$ cat config.mk
export PLATFORM = asap7
export DESIGN_NAME = imem_loader_flat
export DESIGN_NICKNAME = d
export VERILOG_FILES = /design/src/rtl/imem_loader_if.sv /design/src/rtl/imem_loader.sv /design/src/flat_wrapper.sv
export SDC_FILE = /design/constraint.sdc
export NUM_CORES = 1
export LEC_CHECK = 0
export BUFFER_PORTS_ARGS = -buffer_cell BUFx2_ASAP7_75t_R
export CAP_MARGIN = 40
export CORE_MARGIN = 1.2
export CORE_UTILIZATION = 46
export CORNER = BC
export CTS_CLUSTER_DIAMETER = 15
export DETAILED_ROUTE_END_ITERATION = 12
export HOLD_SLACK_MARGIN = 5.0
export PLACE_DENSITY = 0.69
export SLEW_MARGIN = 20
export SYNTH_ARGS = -nofsm -noshare
export SYNTH_HDL_FRONTEND = slang
export SYNTH_SLANG_ARGS = --single-unit
$ cat constraint.sdc
# times in ps, capacitances in fF
create_clock -name clk -period 350 [get_ports clk]
set_input_delay 17.5 -clock clk [delete_from_list [all_inputs] [get_ports clk]]
set_output_delay 17.5 -clock clk [all_outputs]
set_load 5 [all_outputs]
$ cat src/rtl/imem_loader_if.sv
// Byte-stream input and instruction-memory write port of imem_loader.
// slave : the loader (consumes the stream, drives the memory write port).
// master: the stream source / memory side.
interface imem_loader_if;
    logic [7:0]  in_data;
    logic        in_valid;
    logic        in_ready;
    logic        mem_we;
    logic [31:0] mem_addr;
    logic [31:0] mem_wdata;

    modport master (
        output in_data, in_valid,
        input  in_ready, mem_we, mem_addr, mem_wdata
    );

    modport slave (
        input  in_data, in_valid,
        output in_ready, mem_we, mem_addr, mem_wdata
    );
endinterface

$ cat src/rtl/imem_loader.sv
// imem_loader: receives a length-prefixed byte stream and writes little-endian
// 32-bit words into instruction memory at consecutive word addresses, holding
// the core in reset while loading.
// Stream format: len[7:0], len[15:8] (word count), then 4*len data bytes.
// Optional macro IMEM_LOADER_CHECKSUM_EN appends one checksum byte (XOR of the
// length and data bytes); a mismatch sets err until the next start or reset.
//
// state   | meaning
// --------+----------------------------------------------------
// IDLE    | waiting for start, core released from reset
// LEN_LO  | accepting low byte of the word count
// LEN_HI  | accepting high byte of the word count
// DATA    | accepting the four bytes of the current word
// WRITE   | one-cycle memory write of the assembled word
// CSUM    | accepting the checksum byte (checksum build only)
// DONE    | one-cycle completion pulse
module imem_loader #(
    parameter int          ADDR_W    = 10,
    parameter logic [31:0] BASE_ADDR = 32'h0000_0000
) (
    input  logic          clk,
    input  logic          rst,
    input  logic          start,
    imem_loader_if.slave  bus,
    output logic          busy,
    output logic          done,
    output logic          cpu_rst,
    output logic          err
);

    typedef enum logic [2:0] {
        S_IDLE   = 3'd0,
        S_LEN_LO = 3'd1,
        S_LEN_HI = 3'd2,
        S_DATA   = 3'd3,
        S_WRITE  = 3'd4,
`ifdef IMEM_LOADER_CHECKSUM_EN
        S_CSUM   = 3'd5,
`endif
        S_DONE   = 3'd6
    } state_t;

    // State entered once the last word is written (or for an empty load).
`ifdef IMEM_LOADER_CHECKSUM_EN
    localparam state_t S_TAIL = S_CSUM;
`else
    localparam state_t S_TAIL = S_DONE;
`endif

    state_t            state, state_next;
    logic              ready;
    logic              xfer;
    logic [ADDR_W-1:0] index;
    logic [1:0]        byte_cnt;
    logic [15:0]       remaining;
    logic [7:0]        len_lo;
    logic [31:0]       asm_word;
    logic [31:0]       addr_q;
    logic [31:0]       wdata_q;
    logic              cpu_rst_q;
`ifdef IMEM_LOADER_CHECKSUM_EN
    logic [7:0]        xsum;
    logic              err_q;
`endif

    assign xfer = bus.in_valid && ready;

    // State register.
    always_ff @(posedge clk or negedge rst) begin
        if (!rst) state <= S_IDLE;
        else      state <= state_next;
    end

    // Next-state logic.
    always_comb begin
        state_next = state;
        case (state)
            S_IDLE:   if (start) state_next = S_LEN_LO;
            S_LEN_LO: if (xfer)  state_next = S_LEN_HI;
            S_LEN_HI: begin
                if (xfer) begin
                    if ({bus.in_data, len_lo} == 16'd0) state_next = S_TAIL;
                    else                                state_next = S_DATA;
                end
            end
            S_DATA:   if (xfer && byte_cnt == 2'd3) state_next = S_WRITE;
            S_WRITE: begin
                if (remaining == 16'd1) state_next = S_TAIL;
                else                    state_next = S_DATA;
            end
`ifdef IMEM_LOADER_CHECKSUM_EN
            S_CSUM:   if (xfer) state_next = S_DONE;
`endif
            S_DONE:   state_next = S_IDLE;
            default:  state_next = S_IDLE;
        endcase
    end

    // Outputs decoded from the current state.
    always_comb begin
        ready  = 1'b0;
        busy   = 1'b1;
        done   = 1'b0;
        case (state)
            S_IDLE:   busy  = 1'b0;
            S_LEN_LO: ready = 1'b1;
            S_LEN_HI: ready = 1'b1;
            S_DATA:   ready = 1'b1;
`ifdef IMEM_LOADER_CHECKSUM_EN
            S_CSUM:   ready = 1'b1;
`endif
            S_DONE:   done  = 1'b1;
            default:  ;
        endcase
    end

    assign bus.in_ready  = ready;
    assign bus.mem_we    = (state == S_WRITE);
    assign bus.mem_addr  = addr_q;
    assign bus.mem_wdata = wdata_q;
    assign cpu_rst       = cpu_rst_q;
`ifdef IMEM_LOADER_CHECKSUM_EN
    assign err           = err_q;
`else
    assign err           = 1'b0;
`endif

    // Datapath: length capture, word assembly, write address/data, core reset.
    always_ff @(posedge clk or negedge rst) begin
        if (!rst) begin
            index     <= '0;
            byte_cnt  <= 2'd0;
            remaining <= 16'd0;
            len_lo    <= 8'd0;
            asm_word  <= 32'd0;
            addr_q    <= BASE_ADDR;
            wdata_q   <= 32'd0;
            cpu_rst_q <= 1'b0;
`ifdef IMEM_LOADER_CHECKSUM_EN
            xsum      <= 8'd0;
            err_q     <= 1'b0;
`endif
        end else begin
            // Core leaves reset only once the loader is back in IDLE.
            cpu_rst_q <= (state_next == S_IDLE);
            case (state)
                S_IDLE: begin
                    if (start) begin
                        index    <= '0;
                        byte_cnt <= 2'd0;
`ifdef IMEM_LOADER_CHECKSUM_EN
                        xsum     <= 8'd0;
                        err_q    <= 1'b0;
`endif
                    end
                end
                S_LEN_LO: begin
                    if (xfer) begin
                        len_lo <= bus.in_data;
`ifdef IMEM_LOADER_CHECKSUM_EN
                        xsum   <= xsum ^ bus.in_data;
`endif
                    end
                end
                S_LEN_HI: begin
                    if (xfer) begin
                        remaining <= {bus.in_data, len_lo};
`ifdef IMEM_LOADER_CHECKSUM_EN
                        xsum      <= xsum ^ bus.in_data;
`endif
                    end
                end
                S_DATA: begin
                    if (xfer) begin
                        asm_word[{byte_cnt, 3'b000} +: 8] <= bus.in_data;
                        byte_cnt <= byte_cnt + 2'd1;
`ifdef IMEM_LOADER_CHECKSUM_EN
                        xsum     <= xsum ^ bus.in_data;
`endif
                        // Latch the write port on the last byte so it is
                        // stable for the whole WRITE cycle and after.
                        if (byte_cnt == 2'd3) begin
                            wdata_q <= {bus.in_data, asm_word[23:0]};
                            addr_q  <= BASE_ADDR + (32'(index) << 2);
                        end
                    end
                end
                S_WRITE: begin
                    index     <= index + 1'b1;
                    remaining <= remaining - 16'd1;
                end
`ifdef IMEM_LOADER_CHECKSUM_EN
                S_CSUM: begin
                    if (xfer) err_q <= (xsum != bus.in_data);
                end
`endif
                default: ;
            endcase
        end
    end

endmodule

$ cat src/flat_wrapper.sv
// flat-port wrapper written by rule: the top's interface ports become plain ports
module imem_loader_flat 
#(
    parameter int          ADDR_W    = 10,
    parameter logic [31:0] BASE_ADDR = 32'h0000_0000
)
  (clk, rst, start, busy, done, cpu_rst, err, bus_in_data, bus_in_valid, bus_in_ready, bus_mem_we, bus_mem_addr, bus_mem_wdata);
  imem_loader_if bus_i ();
  input  logic clk;
  input  logic rst;
  input  logic start;
  output logic busy;
  output logic done;
  output logic cpu_rst;
  output logic err;
  input wire logic [$bits(bus_i.in_data)-1:0] bus_in_data;
  input wire logic [$bits(bus_i.in_valid)-1:0] bus_in_valid;
  output wire logic [$bits(bus_i.in_ready)-1:0] bus_in_ready;
  output wire logic [$bits(bus_i.mem_we)-1:0] bus_mem_we;
  output wire logic [$bits(bus_i.mem_addr)-1:0] bus_mem_addr;
  output wire logic [$bits(bus_i.mem_wdata)-1:0] bus_mem_wdata;
  assign bus_i.in_data = bus_in_data;
  assign bus_i.in_valid = bus_in_valid;
  assign bus_in_ready = bus_i.in_ready;
  assign bus_mem_we = bus_i.mem_we;
  assign bus_mem_addr = bus_i.mem_addr;
  assign bus_mem_wdata = bus_i.mem_wdata;
  imem_loader #(.ADDR_W(ADDR_W), .BASE_ADDR(BASE_ADDR)) u_core (.clk(clk), .rst(rst), .start(start), .bus(bus_i), .busy(busy), .done(done), .cpu_rst(cpu_rst), .err(err));
endmodule
$ cat asap7_excerpts/config.mk
# Some lines of asap7/config.mk
# A value set with ?= is a default, which the design's own settings replace.
export DONT_USE_CELLS          = *x1p*_ASAP7* *xp*_ASAP7*
export DONT_USE_CELLS          += SDF* ICG*
export MIN_ROUTING_LAYER       ?= M2
export MIN_CLK_ROUTING_LAYER   ?= M4
export MAX_ROUTING_LAYER       ?= M7
$ cat asap7_excerpts/tech.lef
# Some lines of asap7/lef/asap7_tech_1x_201209.lef
LAYER M2
  TYPE ROUTING ;
  DIRECTION HORIZONTAL ;
  WIDTH 0.018 ;
  PITCH 0.045 0.036 ;
END M2
LAYER M3
  TYPE ROUTING ;
  DIRECTION VERTICAL ;
  PITCH 0.036 ;
  WIDTH 0.018 ;
END M3
LAYER M4
  TYPE ROUTING ;
  DIRECTION HORIZONTAL ;
  PITCH 0.048 ;
  WIDTH 0.024 ;
END M4
LAYER M5
  TYPE ROUTING ;
  DIRECTION VERTICAL ;
  PITCH 0.048 ;
  WIDTH 0.024 ;
END M5
LAYER M6
  TYPE ROUTING ;
  DIRECTION HORIZONTAL ;
  PITCH 0.064 ;
  WIDTH 0.032 ;
END M6
LAYER M7
  TYPE ROUTING ;
  DIRECTION VERTICAL ;
  PITCH 0.064 ;
  WIDTH 0.032 ;
  TYPE ROUTING ;
  DIRECTION VERTICAL ;
END M7
# Some lines of asap7/lef/asap7sc7p5t_28_R_1x_220121a.lef
SITE asap7sc7p5t
  CLASS CORE ;
  SIZE 0.054 BY 0.270 ;
END asap7sc7p5t
$ cat asap7_excerpts/setRC.tcl
# Some lines of asap7/setRC.tcl
# kohm/um and fF/um, for estimates until the routed wires are extracted.
set_layer_rc -layer M2 -resistance 4.62311E-02 -capacitance 1.84542E-01
set_layer_rc -layer M3 -resistance 3.63251E-02 -capacitance 1.53955E-01
set_layer_rc -layer M4 -resistance 2.03083E-02 -capacitance 1.89434E-01
set_layer_rc -layer M5 -resistance 1.93005E-02 -capacitance 1.71593E-01
set_layer_rc -layer M6 -resistance 1.18619E-02 -capacitance 1.76146E-01
set_layer_rc -layer M7 -resistance 1.25311E-02 -capacitance 1.47030E-01
set_wire_rc -signal -resistance 3.23151E-02 -capacitance 1.73323E-01
set_wire_rc -clock -resistance 5.13971E-02 -capacitance 1.44549E-01
$ cat asap7_excerpts/cells.lib
/* Parts of the Liberty data used for synthesis and timing (excerpt, values as in the source).
   Cells: for some kinds of gate, the type with the most instances after synthesis of run 1. It also
   covers part of the worst setup path after synthesis of run 1. Delay tables are given for some
   arcs of that path, cut to the rows and columns near its slews and loads. Of an arc's conditions,
   only those that set its delay on the path are kept. All files have the units and conditions of
   the first. Everything else is left out. */
/* asap7/lib/NLDM/asap7sc7p5t_AO_RVT_FF_nldm_211120.lib.gz */
library (asap7sc7p5t_AO_RVT_FF_nldm_211120) {
  delay_model : table_lookup;
  capacitive_load_unit (1,ff);
  leakage_power_unit : "1pW";
  time_unit : "1ps";
  voltage_unit : "1V";
  input_threshold_pct_fall : 50;
  input_threshold_pct_rise : 50;
  nom_temperature : 0;
  nom_voltage : 0.77;
  output_threshold_pct_fall : 50;
  output_threshold_pct_rise : 50;
  slew_lower_threshold_pct_fall : 10;
  slew_lower_threshold_pct_rise : 10;
  slew_upper_threshold_pct_fall : 90;
  slew_upper_threshold_pct_rise : 90;
  operating_conditions (PVT_0P77V_0C) {
    process : 1;
    temperature : 0;
    voltage : 0.77;
  }
  lu_table_template (delay_template_7x7_x1) {
    variable_1 : input_net_transition;
    variable_2 : total_output_net_capacitance;
  }
  cell (AO21x1_ASAP7_75t_R) {
    area : 0.08748;
    leakage_power () {
      value : 82.0151;
    }
    pin (Y) {
      direction : output;
      function : "(A1 * A2) + (B)";
      timing () {
        related_pin : "B";
        timing_sense : positive_unate;
        timing_type : combinational;
        when : "(!A1 * A2)";
        cell_fall (delay_template_7x7_x1) {
          index_1 ("10, 20");
          index_2 ("1.44, 2.88, 5.76, 11.52");
          values ( \
            "18.2854, 22.0666, 28.9953, 42.4014", \
            "20.3957, 24.1997, 31.1317, 44.5267" \
          );
        }
      }
    }
    pin (A1) {
      direction : input;
      capacitance : 0.620008;
    }
    pin (A2) {
      direction : input;
      capacitance : 0.634173;
    }
    pin (B) {
      direction : input;
      capacitance : 0.634463;
    }
  }
}
/* asap7/lib/NLDM/asap7sc7p5t_INVBUF_RVT_FF_nldm_220122.lib.gz */
library (asap7sc7p5t_INVBUF_RVT_FF_nldm_211120) {
  lu_table_template (delay_template_7x7_x1) {
    variable_1 : input_net_transition;
    variable_2 : total_output_net_capacitance;
  }
  cell (BUFx6f_ASAP7_75t_R) {
    area : 0.1458;
    pin (Y) {
      direction : output;
      function : "A";
      timing () {
        related_pin : "A";
        timing_sense : positive_unate;
        timing_type : combinational;
        cell_rise (delay_template_7x7_x1) {
          index_1 ("10, 20, 40, 80");
          index_2 ("2.88, 5.76, 11.52");
          values ( \
            "12.7552, 14.4453, 17.3573", \
            "15.2904, 17.0001, 19.9247", \
            "18.7636, 20.5212, 23.5191", \
            "23.2679, 25.1298, 28.2278" \
          );
        }
      }
    }
    pin (A) {
      direction : input;
      capacitance : 1.33316;
    }
  }
  cell (INVx1_ASAP7_75t_R) {
    area : 0.04374;
    leakage_power () {
      value : 32.6162;
    }
    pin (Y) {
      direction : output;
      function : "!A";
    }
    pin (A) {
      direction : input;
      capacitance : 0.683716;
    }
  }
}
/* asap7/lib/NLDM/asap7sc7p5t_OA_RVT_FF_nldm_211120.lib.gz */
library (asap7sc7p5t_OA_RVT_FF_nldm_211120) {
  cell (OA21x2_ASAP7_75t_R) {
    area : 0.10206;
    leakage_power () {
      value : 118.393;
    }
    pin (Y) {
      direction : output;
      function : "(A1 * B) + (A2 * B)";
    }
    pin (A1) {
      direction : input;
      capacitance : 0.618357;
    }
    pin (A2) {
      direction : input;
      capacitance : 0.64849;
    }
    pin (B) {
      direction : input;
      capacitance : 0.636321;
    }
  }
}
/* asap7/lib/NLDM/asap7sc7p5t_SIMPLE_RVT_FF_nldm_211120.lib.gz */
library (asap7sc7p5t_SIMPLE_RVT_FF_nldm_250407) {
  lu_table_template (delay_template_7x7) {
    variable_1 : input_net_transition;
    variable_2 : total_output_net_capacitance;
  }
  cell (AND2x2_ASAP7_75t_R) {
    area : 0.08748;
    pin (Y) {
      direction : output;
      function : "(A * B)";
      timing () {
        related_pin : "B";
        timing_sense : positive_unate;
        timing_type : combinational;
        cell_rise (delay_template_7x7) {
          index_1 ("5, 10, 20");
          index_2 ("1.44, 2.88");
          values ( \
            "14.5526, 17.064", \
            "16.0074, 18.5079", \
            "18.674, 21.1732" \
          );
        }
      }
    }
    pin (A) {
      direction : input;
      capacitance : 0.565527;
    }
    pin (B) {
      direction : input;
      capacitance : 0.577011;
    }
  }
  cell (NAND2x1_ASAP7_75t_R) {
    area : 0.08748;
    cell_leakage_power : 73.0228;
    leakage_power () {
      value : 73.0228;
    }
    pin (Y) {
      direction : output;
      function : "(!A) + (!B)";
    }
    pin (A) {
      direction : input;
      capacitance : 1.07898;
    }
    pin (B) {
      direction : input;
      capacitance : 1.08055;
    }
  }
  cell (NAND2x2_ASAP7_75t_R) {
    area : 0.1458;
    pin (Y) {
      direction : output;
      function : "(!A) + (!B)";
      timing () {
        related_pin : "A";
        timing_sense : negative_unate;
        timing_type : combinational;
        cell_fall (delay_template_7x7) {
          index_1 ("10, 20");
          index_2 ("1.44, 2.88, 5.76");
          values ( \
            "6.47203, 8.15721, 11.1602", \
            "7.55502, 9.50071, 12.9205" \
          );
        }
      }
    }
    pin (A) {
      direction : input;
      capacitance : 2.09909;
    }
    pin (B) {
      direction : input;
      capacitance : 2.22176;
    }
  }
  cell (XOR2x2_ASAP7_75t_R) {
    area : 0.16038;
    pin (Y) {
      direction : output;
      function : "(A * !B) + (!A * B)";
      timing () {
        related_pin : "B";
        timing_sense : non_unate;
        timing_type : combinational;
        cell_rise (delay_template_7x7) {
          index_1 ("20, 40");
          index_2 ("1.44, 2.88, 5.76");
          values ( \
            "28.3523, 30.9757, 35.4471", \
            "32.7811, 35.3928, 39.8584" \
          );
        }
      }
    }
    pin (A) {
      direction : input;
      capacitance : 0.995826;
    }
    pin (B) {
      direction : input;
      capacitance : 1.08174;
    }
  }
}
/* asap7/lib/NLDM/asap7sc7p5t_SEQ_RVT_FF_nldm_220123.lib */
library (asap7sc7p5t_SEQ_RVT_FF_nldm_220123) {
  lu_table_template (delay_template_7x7) {
    variable_1 : input_net_transition;
    variable_2 : total_output_net_capacitance;
  }
  cell (DFFASRHQNx1_ASAP7_75t_R) {
    area : 0.37908;
    leakage_power () {
      value : 190.671;
    }
    pin (QN) {
      direction : output;
      function : "IQN";
      timing () {
        related_pin : "CLK";
        timing_sense : non_unate;
        timing_type : rising_edge;
        cell_rise (delay_template_7x7) {
          index_1 ("5, 10");
          index_2 ("1.44, 2.88");
          values ( \
            "40.4758, 46.3054", \
            "42.001, 47.8334" \
          );
        }
      }
    }
    pin (CLK) {
      direction : input;
      capacitance : 0.503152;
    }
    pin (D) {
      direction : input;
      capacitance : 0.623429;
    }
    pin (RESETN) {
      direction : input;
      capacitance : 0.802909;
    }
    pin (SETN) {
      direction : input;
      capacitance : 1.16446;
    }
    ff (IQN,IQNN) {
      clear : "!SETN";
      clocked_on : "CLK";
      next_state : "!D";
      preset : "!RESETN";
    }
  }
}
# Cells and area after synthesis of run 1, for the excerpt's cell types
[synth_cell_usage]
columns = ["cell", "count", "area_um2"]
rows = [
  ["DFFASRHQNx1", 106, 40.182],
  ["INVx1", 71, 3.106],
  ["NAND2x1", 52, 4.549],
  ["OA21x2", 48, 4.899],
  ["AO21x1", 47, 4.112],
  ["AND2x2", 13, 1.137],
  ["BUFx6f", 4, 0.583],
  ["NAND2x2", 3, 0.437],
  ["XOR2x2", 2, 0.321],
  ["types not in the excerpt (30)", 170, 17.292],
  ["all cells", 516, 76.618],
]

# Worst setup path after synthesis of run 1, arc by arc
# OpenSTA, ideal clock, no wires.
[synth_path_start]
kind = "reg-to-reg"
launch_clk_at_ps = 0.0
[synth_path_arcs]
columns = ["cell", "pins", "edges", "input_slew_ps", "fanout", "output_load_fF", "cell_delay_ps"]
rows = [
  ["DFFASRHQNx1", "CLK -> QN", "rise -> rise", 0.0, 2, 2.02, 41.3],
  ["BUFx6f", "A -> Y", "rise -> rise", 22.0, 10, 8.54, 18.8],
  ["NAND2x2", "A -> Y", "rise -> fall", 12.3, 5, 3.03, 8.6],
  ["AO21x1", "B -> Y", "fall -> fall", 11.6, 8, 5.43, 28.5],
  ["OR4x1", "C -> Y", "fall -> fall", 29.3, 5, 4.52, 41.2],
  ["XOR2x2", "B -> Y", "fall -> rise", 28.8, 1, 0.58, 28.7],
  ["AND2x2", "B -> Y", "rise -> rise", 6.9, 1, 0.62, 13.7],
]
[synth_path_end]
arrival_time_ps = 180.9
t_required_ps = 335.4
slack_ps = 154.5

==> out/results.txt, run 1 <==
Outcome - completed
Slew Limit Fails - 0
Period utilization - 84.0%
Slew @ Worst Pin - 178 ps
CTS Buf Count - 9
Critical path's largest stage delay - 73 ps
Core Region - 163 um^2
Gr ovfl total - 0
Worst setup endpoint - u_core.bus.mem_addr[11]
Clock period minus final worst setup slack - 294 ps
Clock transition at the registers of the reported paths - 23 ps
Worst Reg-to-Reg Cells - 4
CTS tree - done
Global routing usage on M3 - 16.5%
Pin count of the biggest net entering global routing - 68
Critical-path cell list - INVx1, AND5x1, AND2x4, OA21x2
GR Util M4 - 1.99%
Clock Latency Late Sink - 50 ps
Wirelength, routed - 1450 um
# DRC - 0
Routed wire length per instance - 1.84 um
DR pass1 iterations - 4
Crit Path Class - reg -> reg
Area Growth Syn to Fin - 16.1%
Routed vias - 5,039
Clock Path Buffers - 2
PD cells - 22,900 nW/um^2
First-pass GRT wire length - 2320 um
Synthesized cell area - 76.6 um^2
Mean post-synth cell area - 0.148 um^2
Die Y - 15.3 um
Cells after Synth - 516
Htree depth - 3
DPL Wire Length - 1040 um
Placer Congestion - 0.547
DRT iter0 DRCs - 139
# Max-Cap Violations - 0
Root Driver - BUFx4
Tot GR Track Use - 7.78%
CTS sink count - 106
DR vias/cell - 6.40
Critical path fanouts, max - 67
Ant diodes - 0
GR peak layer - M2
Worst Hold Class - in -> async
Fin. Hold Viols - 0
Critical Path Start Type - flip-flop
Number of global-route vias before repair - 4,635
Reg-to-Reg Start - u_core.state[0]
Final Util - 54.5%
Multi-input gate area - 29.3 um^2
Worst Skew - 3.69 ps
Io pins - 82
Worst Setup SP - u_core.state[0]
Worst Setup End Kind - flip-flop
Synthesized flop and latch total - 106
Synth Flop Type - DFFASRHQNx1
Initial cell density of the core - 47.0%
Final setup viols - 0
Slowest cell on crit path - DFFASRHQNx1
Synth unique cells - 39
Worst EP arrival - 329 ps
Crit path required time - 385 ps
Worst reg2reg path endpoint - u_core.bus.mem_addr[11]
Number of port buffers - 58
Layout cell share with drive strength beyond 1 - 27.6%
VDD IR max - 4220 uV
Grt M2 use - 17.3%
Max Fclk - 3.40 GHz
Unrepaired setup endpoints after global routing - false
Seq/Total Area, Yosys - 52.4%
Leakage power - 39.9 nW
PostCTS Resize Cnt - 0
Setup bufs post-CTS - 0
Hold-fix buffers, CTS - 19
Die W - 15.3 um
Rows - 47
Layout fillers - 876
Slew margin rel. - 44.5%
FFs w/ async S/R, synth - 100%
Setup slack, reg-to-reg - 56 ps
Ys Warns - 1
Setup Total Neg Slack - 0 ps
Die ar. - 234 um^2
Sequential cell area - 40.2 um^2
Antenna viol nets, final - 0
Final Net Count - 700
## sequential cells by signal (all words and copies together) (netlist names)
register / count
u_core.bus.mem_wdata: 32
u_core.asm_word: 24
u_core.remaining: 16
u_core.bus.mem_addr: 10
u_core.index: 10
u_core.len_lo: 8
u_core.state: 3
u_core.byte_cnt: 2
u_core.cpu_rst: 1
## worst min path at each step
stage                                   start  slack [ps]  depth (start not counted)                        to
final                                     rst           5                          2  u_core.bus.mem_wdata[19]
after global routing           bus_in_data[7]           5                          4  u_core.bus.mem_wdata[31]
after CTS                      bus_in_data[5]           5                          4  u_core.bus.mem_wdata[29]
after detailed placement  u_core.remaining[7]          38                          1       u_core.remaining[7]
after global placement    u_core.remaining[7]          38                          1       u_core.remaining[7]
after floorplan                           rst         0.6                          0        u_core.asm_word[0]
## logic make-up (layout without fill, tap and decap cells)
kind of cell,after synthesis,count (layout),share of synthesized area [%]
other,2,129,0.114
DFF,106,106,52.4
buffers and inverters,119,169,9.15
AOI/OAI and AO/OA,129,129,17.5
xor gates and xnor gates,3,3,0.628
and+or+nand+nor,157,157,20.1
## cell usage in the layout (no fill, tap or decap), types with 3 or more instances in the layout
cell type | netlist | routed
TIEHIx1 | 1 | 106
AND5x2 | 3 | 3
DFFASRHQNx1 | 106 | 106
BUFx2 | 32 | 77
AND4x1 | 8 | 8
BUFx8 | 0 | 3
AO32x1 | 8 | 8
AO21x1 | 47 | 47
AND3x1 | 19 | 19
INVx2 | 3 | 3
OA211x2 | 3 | 3
AND2x2 | 13 | 13
NOR2x1 | 25 | 25
AOI211x1 | 4 | 4
OA21x2 | 48 | 48
OAI21x1 | 8 | 8
BUFx4 | 0 | 9
OR2x2 | 6 | 6
TIELOx1 | 1 | 23
AND5x1 | 5 | 5
INVx1 | 71 | 71
OR4x1 | 5 | 5
NAND2x2 | 3 | 3
AND4x2 | 3 | 3
AND2x4 | 4 | 4
NAND2x1 | 52 | 52
OR3x1 | 5 | 5
AOI21x1 | 5 | 5
## power breakdown
part           internal [W]  switching (W)  total [W]  leakage [nW]
logic              0.000401       0.000483   0.000884          26.3
clock network      0.000124       0.000149   0.000273          1.53
registers          0.000725       0.000157   0.000882          12.1
total               0.00125       0.000788    0.00204          39.9
## layout make-up
cell class | count | share of cell area (%)
clock buffers | 13 | 1.89
clock inverters | 3 | 0.262
inverters | 74 | 3.69
multi-input cells | 289 | 33.0
flip-flops and latches | 106 | 45.2
well taps | 94 | 3.08
tie cells | 129 | 6.34
repair buffers | 79 | 6.57
## worst max-delay path: cells and delay by family, from the launching register on
kind / cells / cell delay [ps]
simple gates: 2 / 108
buf+inv: 1 / 29
compound gates: 1 / 32
flops: 1 / 73
## routing by layer
| layer | up-vias | wire length (um) |
|---|---|---|
| M1 | 1896 | - |
| M2 | 2822 | 529 |
| M3 | 264 | 744 |
| M4 | 57 | 131 |
| M5 | 0 | 41 |
| M6 | 0 | 0 |
| M7 | - | 0 |
## synth_stat cells (2+ instances only)
cell type      n  share of area (%)
BUFx6f         4               0.76
OR3x1          5               0.57
NOR2x1        25                2.9
OAI21x1        8                1.2
BUFx3          8               0.91
AND5x1         5               0.76
AND2x2        13                1.5
AOI21x1        5               0.76
AND3x1        19                2.2
AND5x2         3                1.1
AO221x1        2               0.38
NAND2x1       52                5.9
AO32x1         8                1.2
BUFx2         32                3.0
AND4x1         8                1.1
OR3x2          2               0.27
XOR2x2         2               0.42
OA211x2        3               0.46
NAND2x2        3               0.57
AO21x1        47                5.4
OR4x1          5               0.67
INVx1         71                4.1
AO222x2        2               0.46
AND4x2         3               0.46
OR4x2          2               0.30
AND2x4         4               0.76
OR2x2          6               0.69
OA21x2        48                6.4
AOI211x1       4               0.91
INVx2          3               0.23
DFFASRHQNx1  106                 52
## per-stage QoR
step | hold WS, ps | power (W) | setup WS [ps] | cells | cell area [um^2]
5_1_grt | 5.03 | 0.00211 | 50.3 | 787 | 88.9
2_1_floorplan | 0.597 | 0.00162 | 155 | 643 | 82.2
3_3_place_gp | 38.4 | 0.00177 | 85.4 | 752 | 85.6
6_report | 5.01 | 0.00204 | 56.0 | 787 | 88.9
3_5_place_dp | 38.4 | 0.00178 | 77.0 | 752 | 85.6
4_1_cts | 5.19 | 0.00205 | 73.1 | 787 | 88.9
Power figures use the tool's default switching activity.
==> run 2, diff against run 1 <==
Settings changed: ABC_AREA from default to 1.
Clock period 350 ps to 300 ps, I/O delays scaled along.
==> out/results.txt, run 2 <==
Die ar. - 240 um^2
Slew margin rel. - 48.0%
Io pins - 82
Slowest cell on crit path - DFFASRHQNx1
Die Y - 15.5 um
Leakage power - 40.1 nW
Ant diodes - 0
Wirelength, routed - 1530 um
Comb pwr share - 45.2%
Commonest non-fill, non-tap cell in the layout - INVx1
Pint - 0.00145 W
Mean post-synth cell area - 0.138 um^2
Number of global-route vias before repair - 4,959
Clock Latency Late Sink - 51 ps
Area leader, netlist - DFFASRHQNx1
Tot GR Track Use - 7.93%
# Max-Cap Violations - 0
M3 WL - 787 um
Placer Congestion - 0.570
Setup Total Neg Slack - 0 ps
Die W - 15.5 um
Cells after Synth - 573
Rows - 47
Synthesized cell area - 79.0 um^2
Ys Warns - 1
Worst Hold Class - in -> reg
CTS tree - done
Setup bufs post-CTS - 0
Pin count of the biggest net entering global routing - 45
Fin. Hold Viols - 0
CTS Buf Count - 9
Hold-fix buffers, CTS - 29
Layout cell share with drive strength beyond 1 - 19.8%
Number of port buffers - 58
First-pass GRT wire length - 2470 um
Htree depth - 3
P_sw - 0.00101 W
Worst EP arrival - 282 ps
Outcome - completed
Final setup margin - 56.3 ps
Period utilization - 81.2%
# DRC - 0
Synthesized flop and latch total - 106
Final setup viols - 0
Antenna viol nets, final - 0
Most common cell in the netlist - INVx1
Worst Skew - 4.17 ps
CTS sink count - 106
Crit Path Class - reg -> reg
Critical path's largest stage delay - 63 ps
M4 routed WL - 113 um
Max Fclk - 4.10 GHz
DPL Wire Length - 1070 um
Layout fillers - 936
Core Region - 165 um^2
Critical Path Start Type - flip-flop
Area Growth Syn to Fin - 17.6%
Clock transition at the registers of the reported paths - 23 ps
PostCTS Resize Cnt - 0
Commonest non-fill, non-tap cells in the layout - INVx1 (109), DFFASRHQNx1 (106), TIEHIx1 (106)
Seq pwr share - 42.2%
Clock Path Buffers - 2
Critical-path cell list - AND3x1, NAND2x1, NOR2x2, BUFx6f, NOR2x1, AO21x1, BUFx2
Crit path required time - 338 ps
Slew Limit Fails - 0
FFs w/ async S/R, synth - 100%
Critical path fanouts, max - 44
Max reg flops - 32
Synth unique cells - 34
PD cells - 26,500 nW/um^2
Seq/Total Area, Yosys - 50.9%
Top post-synthesis cells by area - DFFASRHQNx1 (51%), NOR2x1 (9.6%), AO21x1 (8.8%)
Synth Flop Type - DFFASRHQNx1
DR pass1 iterations - 3
Synth top area share - 50.9%
VDD IR max - 5120 uV
Routed wire length per instance - 1.79 um
Clock period minus final worst setup slack - 244 ps
WHS - 6.86 ps
Gr ovfl total - 0
Synth top cells by count - INVx1 (109), DFFASRHQNx1 (106), NOR2x1 (87)
Setup slack, reg-to-reg - 56 ps
Initial cell density of the core - 47.8%
DRT iter0 DRCs - 106
Routed vias - 5,355
Root Driver - BUFx4
Clock share of power - 12.6%
Slew @ Worst Pin - 166 ps
Final Instance Area - 92.8 um^2
Pre-CTS setup slack - 70.9 ps
Dpl cell area - 88.4 um^2
Length of routed wiring on M2 - 585 um
Switching share of power - 41.1%
DR vias/cell - 6.24
Worst Setup End Kind - flip-flop
Final Net Count - 771
Unrepaired setup endpoints after global routing - false
==> run 2: cell count changes after synthesis, sizes merged, moves of 8 or more <==
cell / before / now
INV: 74 / 110
AO21: 47 / 81
NOR2: 25 / 88
OA21: 48 / 15
NAND2: 55 / 37
AND5: 8 / 0
==> run 2: power groups by stage <==
stage                     logic [W]  registers (W)  clock network (W)
final                       0.00111        0.00104           0.000310
after global routing        0.00117        0.00105           0.000329
after CTS                   0.00112        0.00104           0.000314
after detailed placement    0.00110        0.00106                  0
after global placement      0.00109        0.00105                  0
after floorplan            0.000913        0.00103                  0
==> run 2: critical path, delay by kind of cell, from the launching register on <==
family | cells | cell delay (ps)
compound gates | 1 | 14
buf+inv | 2 | 41
flops | 1 | 63
simple gates | 4 | 92
==> run 2: worst paths after layout <==
check | cells past startpoint | end | start
worst max-delay path | 7 | u_core.bus.mem_wdata[26] | u_core.state[2]
worst min-delay path | 5 | u_core.remaining[8] | bus_in_data[0]
worst max register to register | 7 | u_core.bus.mem_wdata[26] | u_core.state[2]
worst min register to register | 1 | u_core.index[8] | u_core.index[8]
max in group asynchronous | 4 | u_core.bus.mem_wdata[2] | rst
min in group asynchronous | 3 | u_core.remaining[10] | rst
==> run 2: per-layer routing <==
layer / track usage [%] / share of wire, %
M2: 18.4 / 38
M3: 16.0 / 51
M4: 2.04 / 7.4
M5: 2.32 / 2.9
M6: 0 / 0
M7: 0 / 0
==> run 2: cell type report <==
class                           count  area, um^2  area share (%)
Clock buffer                       11        1.27            1.37
Clock inverter                      5       0.948            1.02
Inverter                          110        4.88            5.26
Multi-Input combinational cell    310        30.2            32.5
Sequential cell                   106        40.2            43.3
Tap cell                           94        2.74            2.95
Tie cell                          129        5.64            6.08
Timing Repair Buffer               93        7.03            7.57
==> run 2: cells by family after synthesis <==
| logic type | count (synthesis) | share of synthesized area, % |
|---|---|---|
| buf+inv | 155 | 10.9 |
| compound gates | 133 | 16.9 |
| flops | 106 | 50.9 |
| simple gates | 170 | 19.8 |
| xor+xnor | 7 | 1.42 |
| other cells | 2 | 0.111 |
==> run 2: metrics by stage <==
stage,util [%],cells,power [W]
2_1_floorplan,-,700,0.00194
6_report,56.2,858,0.00246
5_1_grt,56.2,858,0.00255
3_5_place_dp,53.6,812,0.00215
4_1_cts,56.2,857,0.00247
3_3_place_gp,53.6,812,0.00214
==> run 3, diff against run 2 <==
Settings changed: ABC_AREA 1 to 0.
Clock period 300 ps to 240 ps, I/O delays scaled along.
==> out/results.txt, run 3 (same netlist as run 1, synthesis figures left out) <==
Routed wire length per instance - 1.87 um
Worst Skew - 4.46 ps
PostCTS Resize Cnt - 0
DR pass1 iterations - 3
DRT iter0 DRCs - 164
Root Driver - BUFx4
DPL Wire Length - 1090 um
Final Net Count - 724
Slew Limit Fails - 0
Clock Latency Late Sink - 50 ps
Clock transition at the registers of the reported paths - 23 ps
CTS tree - done
Critical path fanouts, max - 14
Final setup margin - 17.0 ps
Placer Congestion - 0.546
Post-layout power - 0.00297 W
Commonest non-fill, non-tap cells in the layout - DFFASRHQNx1 (106), TIEHIx1 (106), BUFx2 (88)
Antenna viol nets, final - 0
Period utilization - 92.9%
Tot GR Track Use - 8.07%
Layout cell share with drive strength beyond 1 - 29.8%
Max reg flops - 32
CTS sink count - 106
Final Util - 55.6%
PD cells - 32,700 nW/um^2
Final setup viols - 0
Die ar. - 234 um^2
Gr ovfl total - 0
Pre-CTS setup slack - 34.6 ps
Rows - 47
Crit Path Class - reg -> out
Outcome - completed
Core Region - 163 um^2
# Max-Cap Violations - 0
Slew margin rel. - 69.4%
VDD IR max - 7070 uV
Routed vias - 5,222
Worst Setup End Kind - output port
Io pins - 82
Fin. Hold Viols - 0
Die Y - 15.3 um
Worst EP arrival - 211 ps
Wirelength, routed - 1510 um
Number of global-route vias before repair - 4,811
Crit path required time - 228 ps
Max Fclk - 4.48 GHz
Ant diodes - 0
CTS Buf Count - 9
Number of port buffers - 58
Leakage power - 41.6 nW
Unrepaired setup endpoints after global routing - false
# DRC - 0
DR vias/cell - 6.45
Area Growth Syn to Fin - 18.4%
Die W - 15.3 um
Worst Hold Class - in -> reg
Clock period minus final worst setup slack - 223 ps
Htree depth - 3
Clock Path Buffers - 2
Pin count of the biggest net entering global routing - 43
Setup Total Neg Slack - 0 ps
Critical Path Start Type - flip-flop
First-pass GRT wire length - 2410 um
Slew @ Worst Pin - 97.9 ps
Initial cell density of the core - 47.0%
==> run 3: where the power goes <==
part	switching, W	internal (W)	total [W]
Combinational	0.000745	0.000612	0.00136
Clock	0.000207	0.000147	0.000354
Sequential	0.000203	0.00106	0.00126
==> run 3: area by class of cell <==
cell class / instances / area (um^2)
flip-flops and latches: 106 / 40.2
inverters: 74 / 3.28
multi-input cells: 289 / 29.3
clock buffers: 12 / 1.40
repair buffers: 103 / 7.98
tie cells: 129 / 5.64
clock inverters: 2 / 0.146
well taps: 94 / 2.74
fillers: 888 / 72.4
==> run 3: what timing repair did <==
| item | in CTS | in global routing |
|---|---|---|
| hold buffers | 28 | 1 |
| setup buffers | 0 | 2 |
| endpoints found under the setup margin | 0 | 1 |
| hold endpoints to repair | 79 | 1 |
==> run 3: worst max-delay path, cell delays in order (launching register included) <==
cell and delay (ps):
DFFASRHQNx1 54, INVx2 24, NAND2x2 28, INVx2 23
BUFx2 27
==> run 3: final timing paths <==
check	from	endpoint	slack, ps	cells after the start
setup / recovery	u_core.state[2]	bus_mem_we	17	4
hold / removal	bus_in_data[7]	u_core.asm_word[15]	11	4
setup reg to reg	u_core.remaining[0]	u_core.remaining[13]	32	5
hold reg to reg	u_core.remaining[7]	u_core.remaining[7]	40	1
max in group asynchronous	rst	u_core.index[5]	186	5
min in group asynchronous	rst	u_core.len_lo[5]	14	5
==> run 3: through the flow <==
step | std cells | hold WS, ps | instance area [um^2]
after floorplan | 643 | -4.90 | 82.2
after global placement | 764 | 33.8 | 86.9
after detailed placement | 764 | 34.6 | 86.9
after CTS | 806 | 5.12 | 90.5
after global routing | 809 | 8.43 | 90.7
final | 809 | 10.5 | 90.7
==> run 3: metal layers <==
metal / up-vias / wire (um) / global-route usage [%]
M6: 0 / 0 / 0
M2: 2912 / 540 / 18.4
M5: 0 / 46 / 2.24
M7: - / 0 / 0
M3: 307 / 774 / 16.9
M4: 61 / 150 / 1.82
M1: 1942 / - / -
